$ cat src/rtl/axis_arb_pkg.sv
// axis_arb_pkg: shared types, constants and header-word helper for the packet arbiter
package axis_arb_pkg;
    typedef enum logic [1:0] {IDLE, HEADER, PASS} arb_state_t;
    localparam logic [7:0] DEF_HEADER_MAGIC = 8'hA5;
    localparam int GRANT_W = 3;
    function automatic logic [15:0] make_header(input logic [7:0] magic, input logic [GRANT_W-1:0] id);
        return {magic, 8'(id)};
    endfunction
endpackage

$ cat src/rtl/axis_packet_arbiter_rr_picker.sv
// rr_picker: round-robin search for the first request after the pointer
module rr_picker import axis_arb_pkg::*; #(
    parameter int NUM_REQ = 2
) (
    input  logic [NUM_REQ-1:0] req,
    input  logic [GRANT_W-1:0] ptr,
    output logic               found,
    output logic [GRANT_W-1:0] index
);
    logic [NUM_REQ-1:0] rot;
    // rot[k] is the request k+1 positions after the pointer
    assign rot = NUM_REQ'({req, req} >> ({1'b0, ptr} + 4'd1));
    always_comb begin
        found = 1'b0;
        index = '0;
        for (int k = NUM_REQ - 1; k >= 0; k--)
            if (rot[k]) begin
                found = 1'b1;
                index = GRANT_W'((int'(ptr) + 1 + k) % NUM_REQ);
            end
    end
endmodule

$ cat src/rtl/axis_packet_arbiter.sv
// axis_packet_arbiter: packet-atomic round-robin AXIS mux, each packet prefixed by a source header word
module axis_packet_arbiter import axis_arb_pkg::*; #(
    parameter int         NUM_REQ      = 2,
    parameter int         DATA_WIDTH   = 16,
    parameter logic [7:0] HEADER_MAGIC = axis_arb_pkg::DEF_HEADER_MAGIC
) (
    input  logic                          clk,
    input  logic                          rst,
    input  logic [NUM_REQ*DATA_WIDTH-1:0] s_tdata,
    input  logic [NUM_REQ-1:0]            s_tvalid,
    input  logic [NUM_REQ-1:0]            s_tlast,
    output logic [NUM_REQ-1:0]            s_tready,
    output logic [DATA_WIDTH-1:0]         m_tdata,
    output logic                          m_tvalid,
    output logic                          m_tlast,
    output logic                          m_tuser,
    input  logic                          m_tready,
    output logic [GRANT_W-1:0]            grant_id,
    output logic                          busy,
    output logic [15:0]                   packet_count
);
    localparam int SW = NUM_REQ > 1 ? $clog2(NUM_REQ) : 1;
    arb_state_t state;
    logic [GRANT_W-1:0] ptr, pick;
    logic [DATA_WIDTH-1:0] hdr;
    logic found, hdr_st, pass_st;
    logic [SW-1:0] sel;
    rr_picker #(.NUM_REQ(NUM_REQ)) u_pick (
        .req   (s_tvalid),
        .ptr   (ptr),
        .found (found),
        .index (pick)
    );
    assign sel      = grant_id[SW-1:0];
    assign hdr_st   = state == HEADER;
    assign pass_st  = state == PASS;
    // payload beats pass straight through so the granted source sees adapter backpressure directly
    assign m_tvalid = hdr_st | (pass_st & s_tvalid[sel]);
    assign m_tlast  = pass_st & s_tlast[sel];
    assign m_tuser  = hdr_st;
    assign m_tdata  = hdr_st ? hdr : pass_st ? s_tdata[sel*DATA_WIDTH +: DATA_WIDTH] : '0;
    assign s_tready = pass_st ? NUM_REQ'(m_tready) << sel : '0;
    always_ff @(posedge clk or negedge rst) begin
        if (!rst) begin
            state        <= IDLE;
            ptr          <= GRANT_W'(NUM_REQ - 1);
            grant_id     <= '0;
            hdr          <= '0;
            busy         <= 1'b0;
            packet_count <= '0;
        end else begin
            case (state)
                IDLE: if (found) begin
                    state    <= HEADER;
                    grant_id <= pick;
                    hdr      <= make_header(HEADER_MAGIC, pick);
                    busy     <= 1'b1;
                end
                HEADER: if (m_tready) state <= PASS;
                PASS: if (m_tvalid && m_tready && m_tlast) begin
                    state        <= IDLE;
                    ptr          <= grant_id;
                    packet_count <= packet_count + 16'd1;
                    busy         <= 1'b0;
                end
                default: state <= IDLE;
            endcase
        end
    end
endmodule
$ cat config.mk
export PLATFORM = ihp-sg13g2
export DESIGN_NAME = axis_packet_arbiter
export DESIGN_NICKNAME = d
export VERILOG_FILES = /design/src/rtl/axis_arb_pkg.sv /design/src/rtl/axis_packet_arbiter_rr_picker.sv /design/src/rtl/axis_packet_arbiter.sv
export SDC_FILE = /design/constraint.sdc
export NUM_CORES = 1
export LEC_CHECK = 0
export BUFFER_PORTS_ARGS = -buffer_cell sg13g2_buf_2
export CORE_MARGIN = 24
export CORE_UTILIZATION = 35
export CTS_CLUSTER_SIZE = 5
export DETAILED_ROUTE_END_ITERATION = 12
export PLACE_DENSITY = 0.66
export SLEW_MARGIN = 10
export SYNTH_ARGS = -nofsm -noshare
export SYNTH_HDL_FRONTEND = slang
export SYNTH_SLANG_ARGS = --single-unit
$ cat constraint.sdc
create_clock -name clk -period 1.7 [get_ports clk]
set_input_delay 0.34 -clock clk [delete_from_list [all_inputs] [get_ports clk]]
set_output_delay 0.34 -clock clk [all_outputs]
set_load 0.05 [all_outputs]
==> impl_metrics.py, run 1 <==
metrics = {
    "outcome": {
        "outcome": "complete, no violations",
    },
    "cells_and_area": {
        "nets": 283,
        "final_core_util_pct": 48.40,
        "n_antenna_cell": 0,
        "area_growth_pct": 32.87,
        "layout-drive-gt1-share_pct": 35.25,
    },
    "setup_path": {
        "cp_cell_sequence": "nand2b_1 > buf_2 > buf_1 > a21oi_1 > buf_2",
        "crit_fanout": 8,
        "reg2reg_depth": 5,
        "ff2ff_setup_slack_ps": 410,
        "slowest_delay_ps": 270,
        "r2r_start": "state[0]",
        "critPathCaptureType": "output pin",
        "critPathTopFamily": "buffers and inverters",
        "cpMaxStageDelayCell": "nand2b_1",
        "path_class": "register to output pin",
        "cpMostUsedCell": "buf_2",
        "cp_num_buf_inv": 3,
        "r2r-end": "packet_count[14]",
        "arrival_ps": 1230,
        "start_kind": "register",
        "worstPathRequired_ps": 1360,
    },
    "floorplanning": {
        "die_w_um": 130.3,
        "die_h_um": 130.3,
        "initial_utilization_pct": 36.42,
        "rows": 21,
        "ios": 80,
        "taps": 0,
        "core-area_um2": 6516,
        "die-area_um2": 16990,
    },
    "pwr": {
        "power_density_nw_per_um2": 644.0,
        "ir_drop_v": 0.02088,
        "p_leak_nw": 223.0,
    },
    "hold_path": {
        "min_path_cells": 1,
        "hold_path.class": "register to register",
        "worst_hold_path.endpoint": "packet_count[15]",
        "worstHoldStart": "packet_count[15]",
    },
    "timing": {
        "fin_worst_skew_ps": 4.192,
        "setup_tns_ps": 0,
        "drv_slew": 0,
        "period_needed_ps": 1571,
        "finalSetupViolCount": 0,
        "final_hold_viol_count": 0,
        "max_freq_ghz": 0.6363,
        "drv_fanout": 0,
        "tightest_slew_ps": 261.3,
        "min_period_over_period_pct": 92.44,
        "rsz0062_at_grt": "false",
        "relSlewSlack_pct": 89.58,
    },
    "cts": {
        "clock_latency_ps": 190,
        "post_cts_resized": 0,
        "root_buffer": "buf_4",
        "post-cts-setup-buffers": 0,
        "cts_tree": "built",
        "ctsHoldBuffers": 0,
        "clkSinkCount": 22,
        "cts_buffer_depth": 2,
        "numCtsBuffers": 5,
        "htree_levels": 2,
        "path_clk_slew_ps": 40,
    },
    "synthesis": {
        "synth_cell_type_count": 26,
        "synth_seq_cells": 22,
        "syn_avg_cell_area_um2": 15.12,
        "synth_xor_area_share_pct": 9.786,
        "netlist_area_um2": 2373,
        "yosys_warnings": 1,
        "synth-compound-area-share_pct": 12.84,
        "ys_seq_area_share_pct": 45.41,
        "yosys.area_share.simple_pct": 26.53,
        "synth_mux_area_share_pct": 0,
        "synth_comb_area_leader": "simple AND/OR/NAND/NOR gates",
        "syn_inst": 157,
    },
    "drt": {
        "routed-via-count": 1309,
        "wl_per_cell_um": 25.43,
        "drt_iter0_markers": 45,
        "ant_nets": 0,
        "dr.pass1.iters": 4,
        "drcViolationCount": 0,
        "avgViaCountPerCell": 5.365,
        "totalWireLength_mm": 6.205,
    },
    "global_route": {
        "grt_max_degree": 9,
        "grt_use_total_pct": 4.852,
        "grt_pass1_vias": 1326,
        "grt-ovfl-total": 0,
        "grt_antenna_before_repair": 0,
        "grt_pass1_wl_mm": 9.216,
    },
    "placement": {
        "io_buffer_count": 77,
        "dpl.hpwl_mm": 5.237,
        "gp_congestion": 0.5279,
    },
    "job": {
        "max_cap_viol_count": 0,
    },
}
[registers in the layout, summed over array words and instances, names as in the netlist]
name          count
busy              1
hdr               2
packet_count     16
state             2
ptr               1
[kinds of logic after synthesis]
logic type	after synthesis
other	1
AO/OA/AOI/OAI	32
AND/OR/NAND/NOR	72
flip-flops	22
buffers and inverters	14
XOR/XNOR	16
[worst max-delay path by stage]
stage                     startpoint         end  slack (ps)  cells past startpoint
after floorplan             state[0]  m_tdata[0]         170                      3
final                       state[0]  m_tdata[5]         130                      5
after detailed placement    state[1]  m_tdata[7]         330                      5
after CTS                   state[1]  m_tdata[7]         110                      5
after global placement      state[0]  m_tdata[9]         340                      5
after global routing        state[0]  m_tdata[6]          10                      5
[placed cells by master (no fill, tap or decap), drive strengths merged]
master	instances
o21ai	7
tielo	2
dfrbpq	22
nand2	32
nand3b	2
and2	9
and3	3
a21oi	22
nand2b	2
inv	5
nand3	6
nor2b	2
nand4	9
xnor2	15
a21o	2
nor2	4
buf	95
a22oi	1
xor2	1
nor3	3
[metrics by stage]
step	instances	power [mW]	instance area [um^2]	hold slack [ps]	setup WS [ps]
after floorplan	158	1.534	2380	263.0	171.5
after global placement	237	1.825	3070	278.6	338.3
after detailed placement	237	1.831	3070	279.9	326.8
after CTS	244	2.052	3153	295.9	109.2
after global routing	244	2.141	3153	307.3	11.67
final	244	2.031	3153	289.6	128.5
[synthesized netlist by cell type]
library cell,number,share of area (%)
tielo,1,0.31
nand2_1,32,9.8
and3_1,2,1.1
a21o_1,2,1.1
xnor2_1,15,9.2
nand2b_1,2,0.76
a21oi_1,21,8.0
buf_4,1,0.61
buf_8,1,0.99
nand4_1,9,4.1
a21oi_2,1,0.61
xor2_1,1,0.61
nand3_1,6,2.3
inv_1,3,0.69
nor2b_1,2,0.76
buf_2,1,0.38
and2_1,9,3.4
dfrbpq_1,22,45
nor2_1,4,1.2
nor3_1,2,0.76
o21ai_1,7,2.7
and3_2,1,0.54
buf_1,8,2.4
a22oi_1,1,0.46
nor3_2,1,0.69
nand3b_1,2,1.1
[routing by layer]
layer / routed length, um / global-route usage (%) / vias to the layer above
Metal2: 4067 / 14.00 / 585
Metal3: 2124 / 6.350 / 6
Metal4: 13 / 0 / 0
Metal5: 0 / 0 / -
Metal1: - / - / 718
[cell type report]
class                   instances  area (um^2)
fillers                       418         3362
multi-input cells             120         1167
flip-flops and latches         22         1078
repair buffers                 90        794.7
clock buffers                   5        72.58
inverters                       3        16.33
tie cells                       2        14.52
clock inverters                 2        10.89
[worst register-to-register path, delay by kind of cell (launching register included)]
kind | cells | stage delay (ps)
XOR/XNOR | 1 | 120
buffers and inverters | 1 | 180
AND/OR/NAND/NOR | 3 | 670
flip-flops | 1 | 220
[where the power goes]
group / total [mW] / internal (mW) / switching (mW)
Sequential: 0.856 / 0.801 / 0.0542
Clock: 0.220 / 0.112 / 0.108
Combinational: 0.955 / 0.280 / 0.675
Total: 2.03 / 1.19 / 0.838
Note: power is estimated with default switching activity, not from simulation.
==> run 2: changes to the inputs <==
==> constraint.sdc (replaced) <==
create_clock -name clk -period 1.5 [get_ports clk]
set_input_delay 0.3 -clock clk [delete_from_list [all_inputs] [get_ports clk]]
set_output_delay 0.3 -clock clk [all_outputs]
set_load 0.05 [all_outputs]
==> run 2 against run 1 <==
Critical path type unchanged; flip-flop and latch count stayed put; register-to-register slack worse by 150 ps; critical path depth stayed put; die area stayed put; hold slack got worse by 8.0 ps; first-iteration DRC count increased by 11%; global-route usage grew 0.081 points; setup slack improved by 1.4 ps.
==> impl_metrics.py, run 2 (same netlist as run 1, synthesis figures left out) <==
metrics = {
    "global_route": {
        "grt_use_total_pct": 4.934,
        "grt_max_degree": 9,
        "grt_antenna_before_repair": 0,
        "grt_pass1_wl_mm": 9.475,
        "grt_pass1_vias": 1354,
        "grt-ovfl-total": 0,
    },
    "cells_and_area": {
        "n_antenna_cell": 0,
        "fin_cells": 243,
        "top_register": "packet_count",
        "area_growth_pct": 32.80,
        "nets": 282,
        "final_core_util_pct": 48.37,
        "layout_commonest_cell": "buf_2",
        "final_cell_mix": "buf_2 (78), nand2_1 (32), dfrbpq_1 (22), a21oi_1 (21), xnor2_1 (15)",
        "largest_reg_flops": 16,
        "layout-drive-gt1-share_pct": 35.80,
        "reg_top3": "packet_count (16), hdr (2), state (2)",
    },
    "drt": {
        "dr.max_layer_used": "Metal4",
        "wl_per_cell_um": 25.60,
        "drt_iter0_markers": 50,
        "dr.pass1.iters": 4,
        "drcViolationCount": 0,
        "dr_wl_metal4_um": 26,
        "totalWireLength_mm": 6.220,
        "wl_metal3_mm": 2.059,
        "avgViaCountPerCell": 5.160,
        "ant_nets": 0,
        "drt-metal2-wl_mm": 4.133,
        "routed-via-count": 1254,
    },
    "setup_path": {
        "cpMaxStageDelayCell": "dfrbpq_1",
        "r2r_start": "hdr[0]",
        "start_kind": "register",
        "ff2ff_setup_slack_ps": 260,
        "critPathCaptureType": "output pin",
        "crit_fanout": 8,
        "r2r-end": "packet_count[7]",
        "path_class": "register to output pin",
        "cp_cell_sequence": "inv_1 > buf_1 > nand2_1 > a21oi_1 > buf_2",
        "slowest_delay_ps": 230,
        "worstPathRequired_ps": 1200,
        "arrival_ps": 1070,
        "reg2reg_depth": 6,
    },
    "timing": {
        "final_hold_viol_count": 0,
        "fin_worst_skew_ps": 2.221,
        "finalSetupViolCount": 0,
        "relSlewSlack_pct": 91.66,
        "tightest_slew_ps": 209.1,
        "period_needed_ps": 1370,
        "max_freq_ghz": 0.7299,
        "setup_tns_ps": 0,
        "drv_fanout": 0,
        "rsz0062_at_grt": "false",
        "drv_slew": 0,
        "min_period_over_period_pct": 91.34,
        "hold_slack_ps": 281.6,
    },
    "floorplanning": {
        "rows": 21,
        "core-area_um2": 6516,
        "die_w_um": 130.3,
        "die_h_um": 130.3,
        "die-area_um2": 16990,
        "taps": 0,
        "initial_utilization_pct": 36.42,
        "ios": 80,
    },
    "cts": {
        "path_clk_slew_ps": 40,
        "cts_tree": "built",
        "ctsHoldBuffers": 0,
        "clock_latency_ps": 190,
        "numCtsBuffers": 5,
        "clkSinkCount": 22,
        "post_cts_resized": 0,
        "htree_levels": 2,
        "cts_buffer_depth": 2,
        "root_buffer": "buf_4",
        "post-cts-setup-buffers": 0,
    },
    "hold_path": {
        "min_path_cells": 1,
        "worst_hold_path.endpoint": "packet_count[15]",
        "worstHoldStart": "packet_count[15]",
        "hold_path.class": "register to register",
    },
    "placement": {
        "io_buffer_count": 77,
        "dpl.hpwl_mm": 5.392,
        "placed_cells": 236,
        "gp_congestion": 0.5304,
    },
    "pwr": {
        "power_density_nw_per_um2": 730.7,
        "p_leak_nw": 225.4,
        "ir_drop_v": 0.005281,
        "p_total_mw": 2.303,
    },
    "job": {
        "max_cap_viol_count": 0,
    },
    "outcome": {
        "outcome": "complete, no violations",
    },
}
run 2: metrics by stage:
| step | instance area, um^2 | worst slack [ps] |
|---|---|---|
| floorplan | 2380 | 11.45 |
| global placement | 3061 | 252.4 |
| detailed placement | 3061 | 221.6 |
| CTS | 3144 | 36.89 |
| global route | 3152 | 10.71 |
| finish | 3152 | 129.9 |
run 2: how the worst max path moves through the flow:
stage | startpoint | endpoint | slack, ps
3_3_place_gp | state[0] | packet_count[7] | 250
3_5_place_dp | state[0] | packet_count[7] | 220
5_1_grt | state[0] | m_tdata[10] | 10
4_1_cts | state[0] | m_tdata[9] | 40
2_1_floorplan | state[0] | m_tdata[0] | 10
6_report | hdr[0] | m_tdata[5] | 130
run 2: cell type report:
class | instances | area [um^2]
clock buffers | 5 | 72.58
clock inverters | 2 | 10.89
fillers | 408 | 3364
inverters | 3 | 16.33
multi-input cells | 120 | 1172
flip-flops and latches | 22 | 1078
tie cells | 2 | 14.52
repair buffers | 89 | 787.5
run 2: critical path, delay by kind of cell, from the launching register on:
| family | cells | cell delay (ps) |
|---|---|---|
| AOI/OAI and AO/OA | 1 | 90 |
| buffers and inverters | 3 | 490 |
| DFF | 1 | 230 |
| and+or+nand+nor | 1 | 70 |
run 2: report_power, final:
part / switching [mW] / total (mW) / internal, mW
sequential: 0.0663 / 0.975 / 0.908
combinational: 0.762 / 1.08 / 0.318
clock: 0.121 / 0.248 / 0.127
run 2: per-layer routing:
layer	up-vias	global-route usage, %
Metal5	-	0
Metal3	8	6.411
Metal4	0	0
Metal2	530	14.29
Metal1	716	-
==> run 3: changes to the inputs <==
==> constraint.sdc (replaced) <==
create_clock -name clk -period 1.5 [get_ports clk]
set_input_delay 0.3 -clock clk [delete_from_list [all_inputs] [get_ports clk]]
set_output_delay 0.3 -clock clk [all_outputs]
set_load 0.02 [all_outputs]
==> run 3 against run 2 <==
Core utilization unchanged; critical endpoint is now m_tdata[11]; flip-flop and latch count unchanged; setup slack lost 11 ps.
==> impl_metrics.py, run 3 (same netlist as run 1, synthesis figures left out) <==
metrics = {
    "drt": {
        "avgViaCountPerCell": 5.398,
        "ant_nets": 0,
        "drcViolationCount": 0,
        "routed-via-count": 1317,
        "wl_per_cell_um": 25.84,
        "drt_iter0_markers": 54,
        "totalWireLength_mm": 6.304,
        "dr.pass1.iters": 4,
    },
    "hold_path": {
        "worst_hold_path.endpoint": "packet_count[15]",
        "min_path_cells": 1,
        "hold_path.class": "register to register",
        "worstHoldStart": "packet_count[15]",
    },
    "global_route": {
        "grt_antenna_before_repair": 0,
        "grt_use_total_pct": 5.090,
        "grt_max_degree": 9,
        "grt_pass1_wl_mm": 9.640,
        "grt-ovfl-total": 0,
        "grt_pass1_vias": 1380,
    },
    "setup_path": {
        "arrival_ps": 1080,
        "start_kind": "register",
        "slowest_delay_ps": 230,
        "reg2reg_depth": 6,
        "cp_cell_sequence": "nand2b_1 > buf_1 > buf_1 > a21oi_1 > buf_2",
        "cpMostUsedCell": "buf_1",
        "worstPathRequired_ps": 1200,
        "r2r-end": "packet_count[9]",
        "cpMaxStageDelayCell": "dfrbpq_1",
        "path_class": "register to output pin",
        "critPathCaptureType": "output pin",
        "crit_fanout": 8,
        "r2r_start": "hdr[0]",
        "ff2ff_setup_slack_ps": 290,
    },
    "cts": {
        "cts_buffer_depth": 2,
        "clkSinkCount": 22,
        "post_cts_resized": 0,
        "cts_tree": "built",
        "post-cts-setup-buffers": 0,
        "path_clk_slew_ps": 40,
        "root_buffer": "buf_4",
        "ctsHoldBuffers": 0,
        "clock_latency_ps": 190,
        "htree_levels": 2,
        "numCtsBuffers": 5,
    },
    "timing": {
        "max_freq_ghz": 0.7238,
        "drv_fanout": 0,
        "tightest_slew_ps": 229.6,
        "min_period_over_period_pct": 92.10,
        "rsz0062_at_grt": "false",
        "finalSetupViolCount": 0,
        "setup_ws_ps": 118.5,
        "relSlewSlack_pct": 90.84,
        "setup_tns_ps": 0,
        "hold_slack_ps": 285.9,
        "final_hold_viol_count": 0,
        "period_needed_ps": 1382,
        "fin_worst_skew_ps": 2.645,
        "drv_slew": 0,
    },
    "pwr": {
        "power_density_nw_per_um2": 644.3,
        "internal-power_mw": 1.344,
        "p_comb_share_pct": 39.8,
        "ir_drop_v": 0.003696,
        "pwr-share-clk_pct": 12.2,
        "switchingPower_uw": 686.2,
        "p_leak_nw": 225.0,
        "switching_share_pct": 33.79,
        "pwr-share-seq_pct": 48.0,
    },
    "placement": {
        "dpl.hpwl_mm": 5.432,
        "placed_cells": 237,
        "io_buffer_count": 77,
        "place_ws_ps": 284.7,
        "gp_congestion": 0.5244,
    },
    "cells_and_area": {
        "largest_reg_flops": 16,
        "area_growth_pct": 32.80,
        "layout-drive-gt1-share_pct": 34.84,
        "final_cell_mix": "buf_2 (77), nand2_1 (32), dfrbpq_1 (22), a21oi_1 (21), xnor2_1 (15)",
        "fin_cells": 244,
        "reg_top3": "packet_count (16), hdr (2), state (2)",
        "layout_commonest_cell": "buf_2",
        "nets": 283,
        "n_fill_cell": 408,
        "top_register": "packet_count",
        "n_antenna_cell": 0,
        "final_core_util_pct": 48.37,
    },
    "floorplanning": {
        "die_h_um": 130.3,
        "initial_utilization_pct": 36.42,
        "die_w_um": 130.3,
        "rows": 21,
        "taps": 0,
        "core-area_um2": 6516,
        "die-area_um2": 16990,
        "ios": 80,
    },
    "job": {
        "max_cap_viol_count": 0,
    },
    "outcome": {
        "outcome": "complete, no violations",
    },
}
## run 3: cell count changes in the layout (fill, tap and decap cells not counted), sizes merged
cell  change
buf       +1
## run 3: worst max-delay path by stage
stage,startpoint,to,slack (ps),cells after the start
2_1_floorplan,state[0],m_tdata[10],430,3
4_1_cts,state[0],m_tdata[11],100,5
3_3_place_gp,s_tvalid[1],packet_count[7],320,6
6_report,state[0],m_tdata[11],120,5
3_5_place_dp,s_tvalid[1],packet_count[9],280,6
5_1_grt,state[0],m_tdata[9],4,5
## run 3: layout make-up
class	count	area, um^2	share of cell area (%)
Clock buffer	5	72.58	2.303
Sequential cell	22	1078	34.20
Tie cell	2	14.52	0.4606
Clock inverter	2	10.89	0.3454
Inverter	3	16.33	0.5181
Multi-Input combinational cell	120	1167	37.02
Timing Repair Buffer	90	792.9	25.16
## run 3: through the flow
step	power (mW)	cell area (um^2)
after floorplan	1.470	2380
after global placement	1.800	3068
after detailed placement	1.808	3068
after CTS	2.057	3152
after global routing	2.167	3152
final	2.031	3152
## run 3: power by group through the flow
stage	Combinational [mW]	Sequential, mW	Clock (mW)
floorplan	0.485	0.986	0
global placement	0.817	0.983	0
detailed placement	0.823	0.986	0
CTS	0.825	0.976	0.256
global route	0.902	0.987	0.278
finish	0.807	0.974	0.249
## run 3: critical path, delay by kind of cell, from the launching register on
family	cells	cell delay, ps
buffers and inverters	3	440
AOI/OAI and AO/OA	1	100
DFF	1	230
and+or+nand+nor	1	130
## run 3: metal layers
layer | vias up | track usage, % | wire length (um)
Metal5 | - | 0 | 0
Metal4 | 0 | 0 | 27
Metal3 | 10 | 6.370 | 2140
Metal2 | 589 | 15.06 | 4136
Metal1 | 718 | - | -
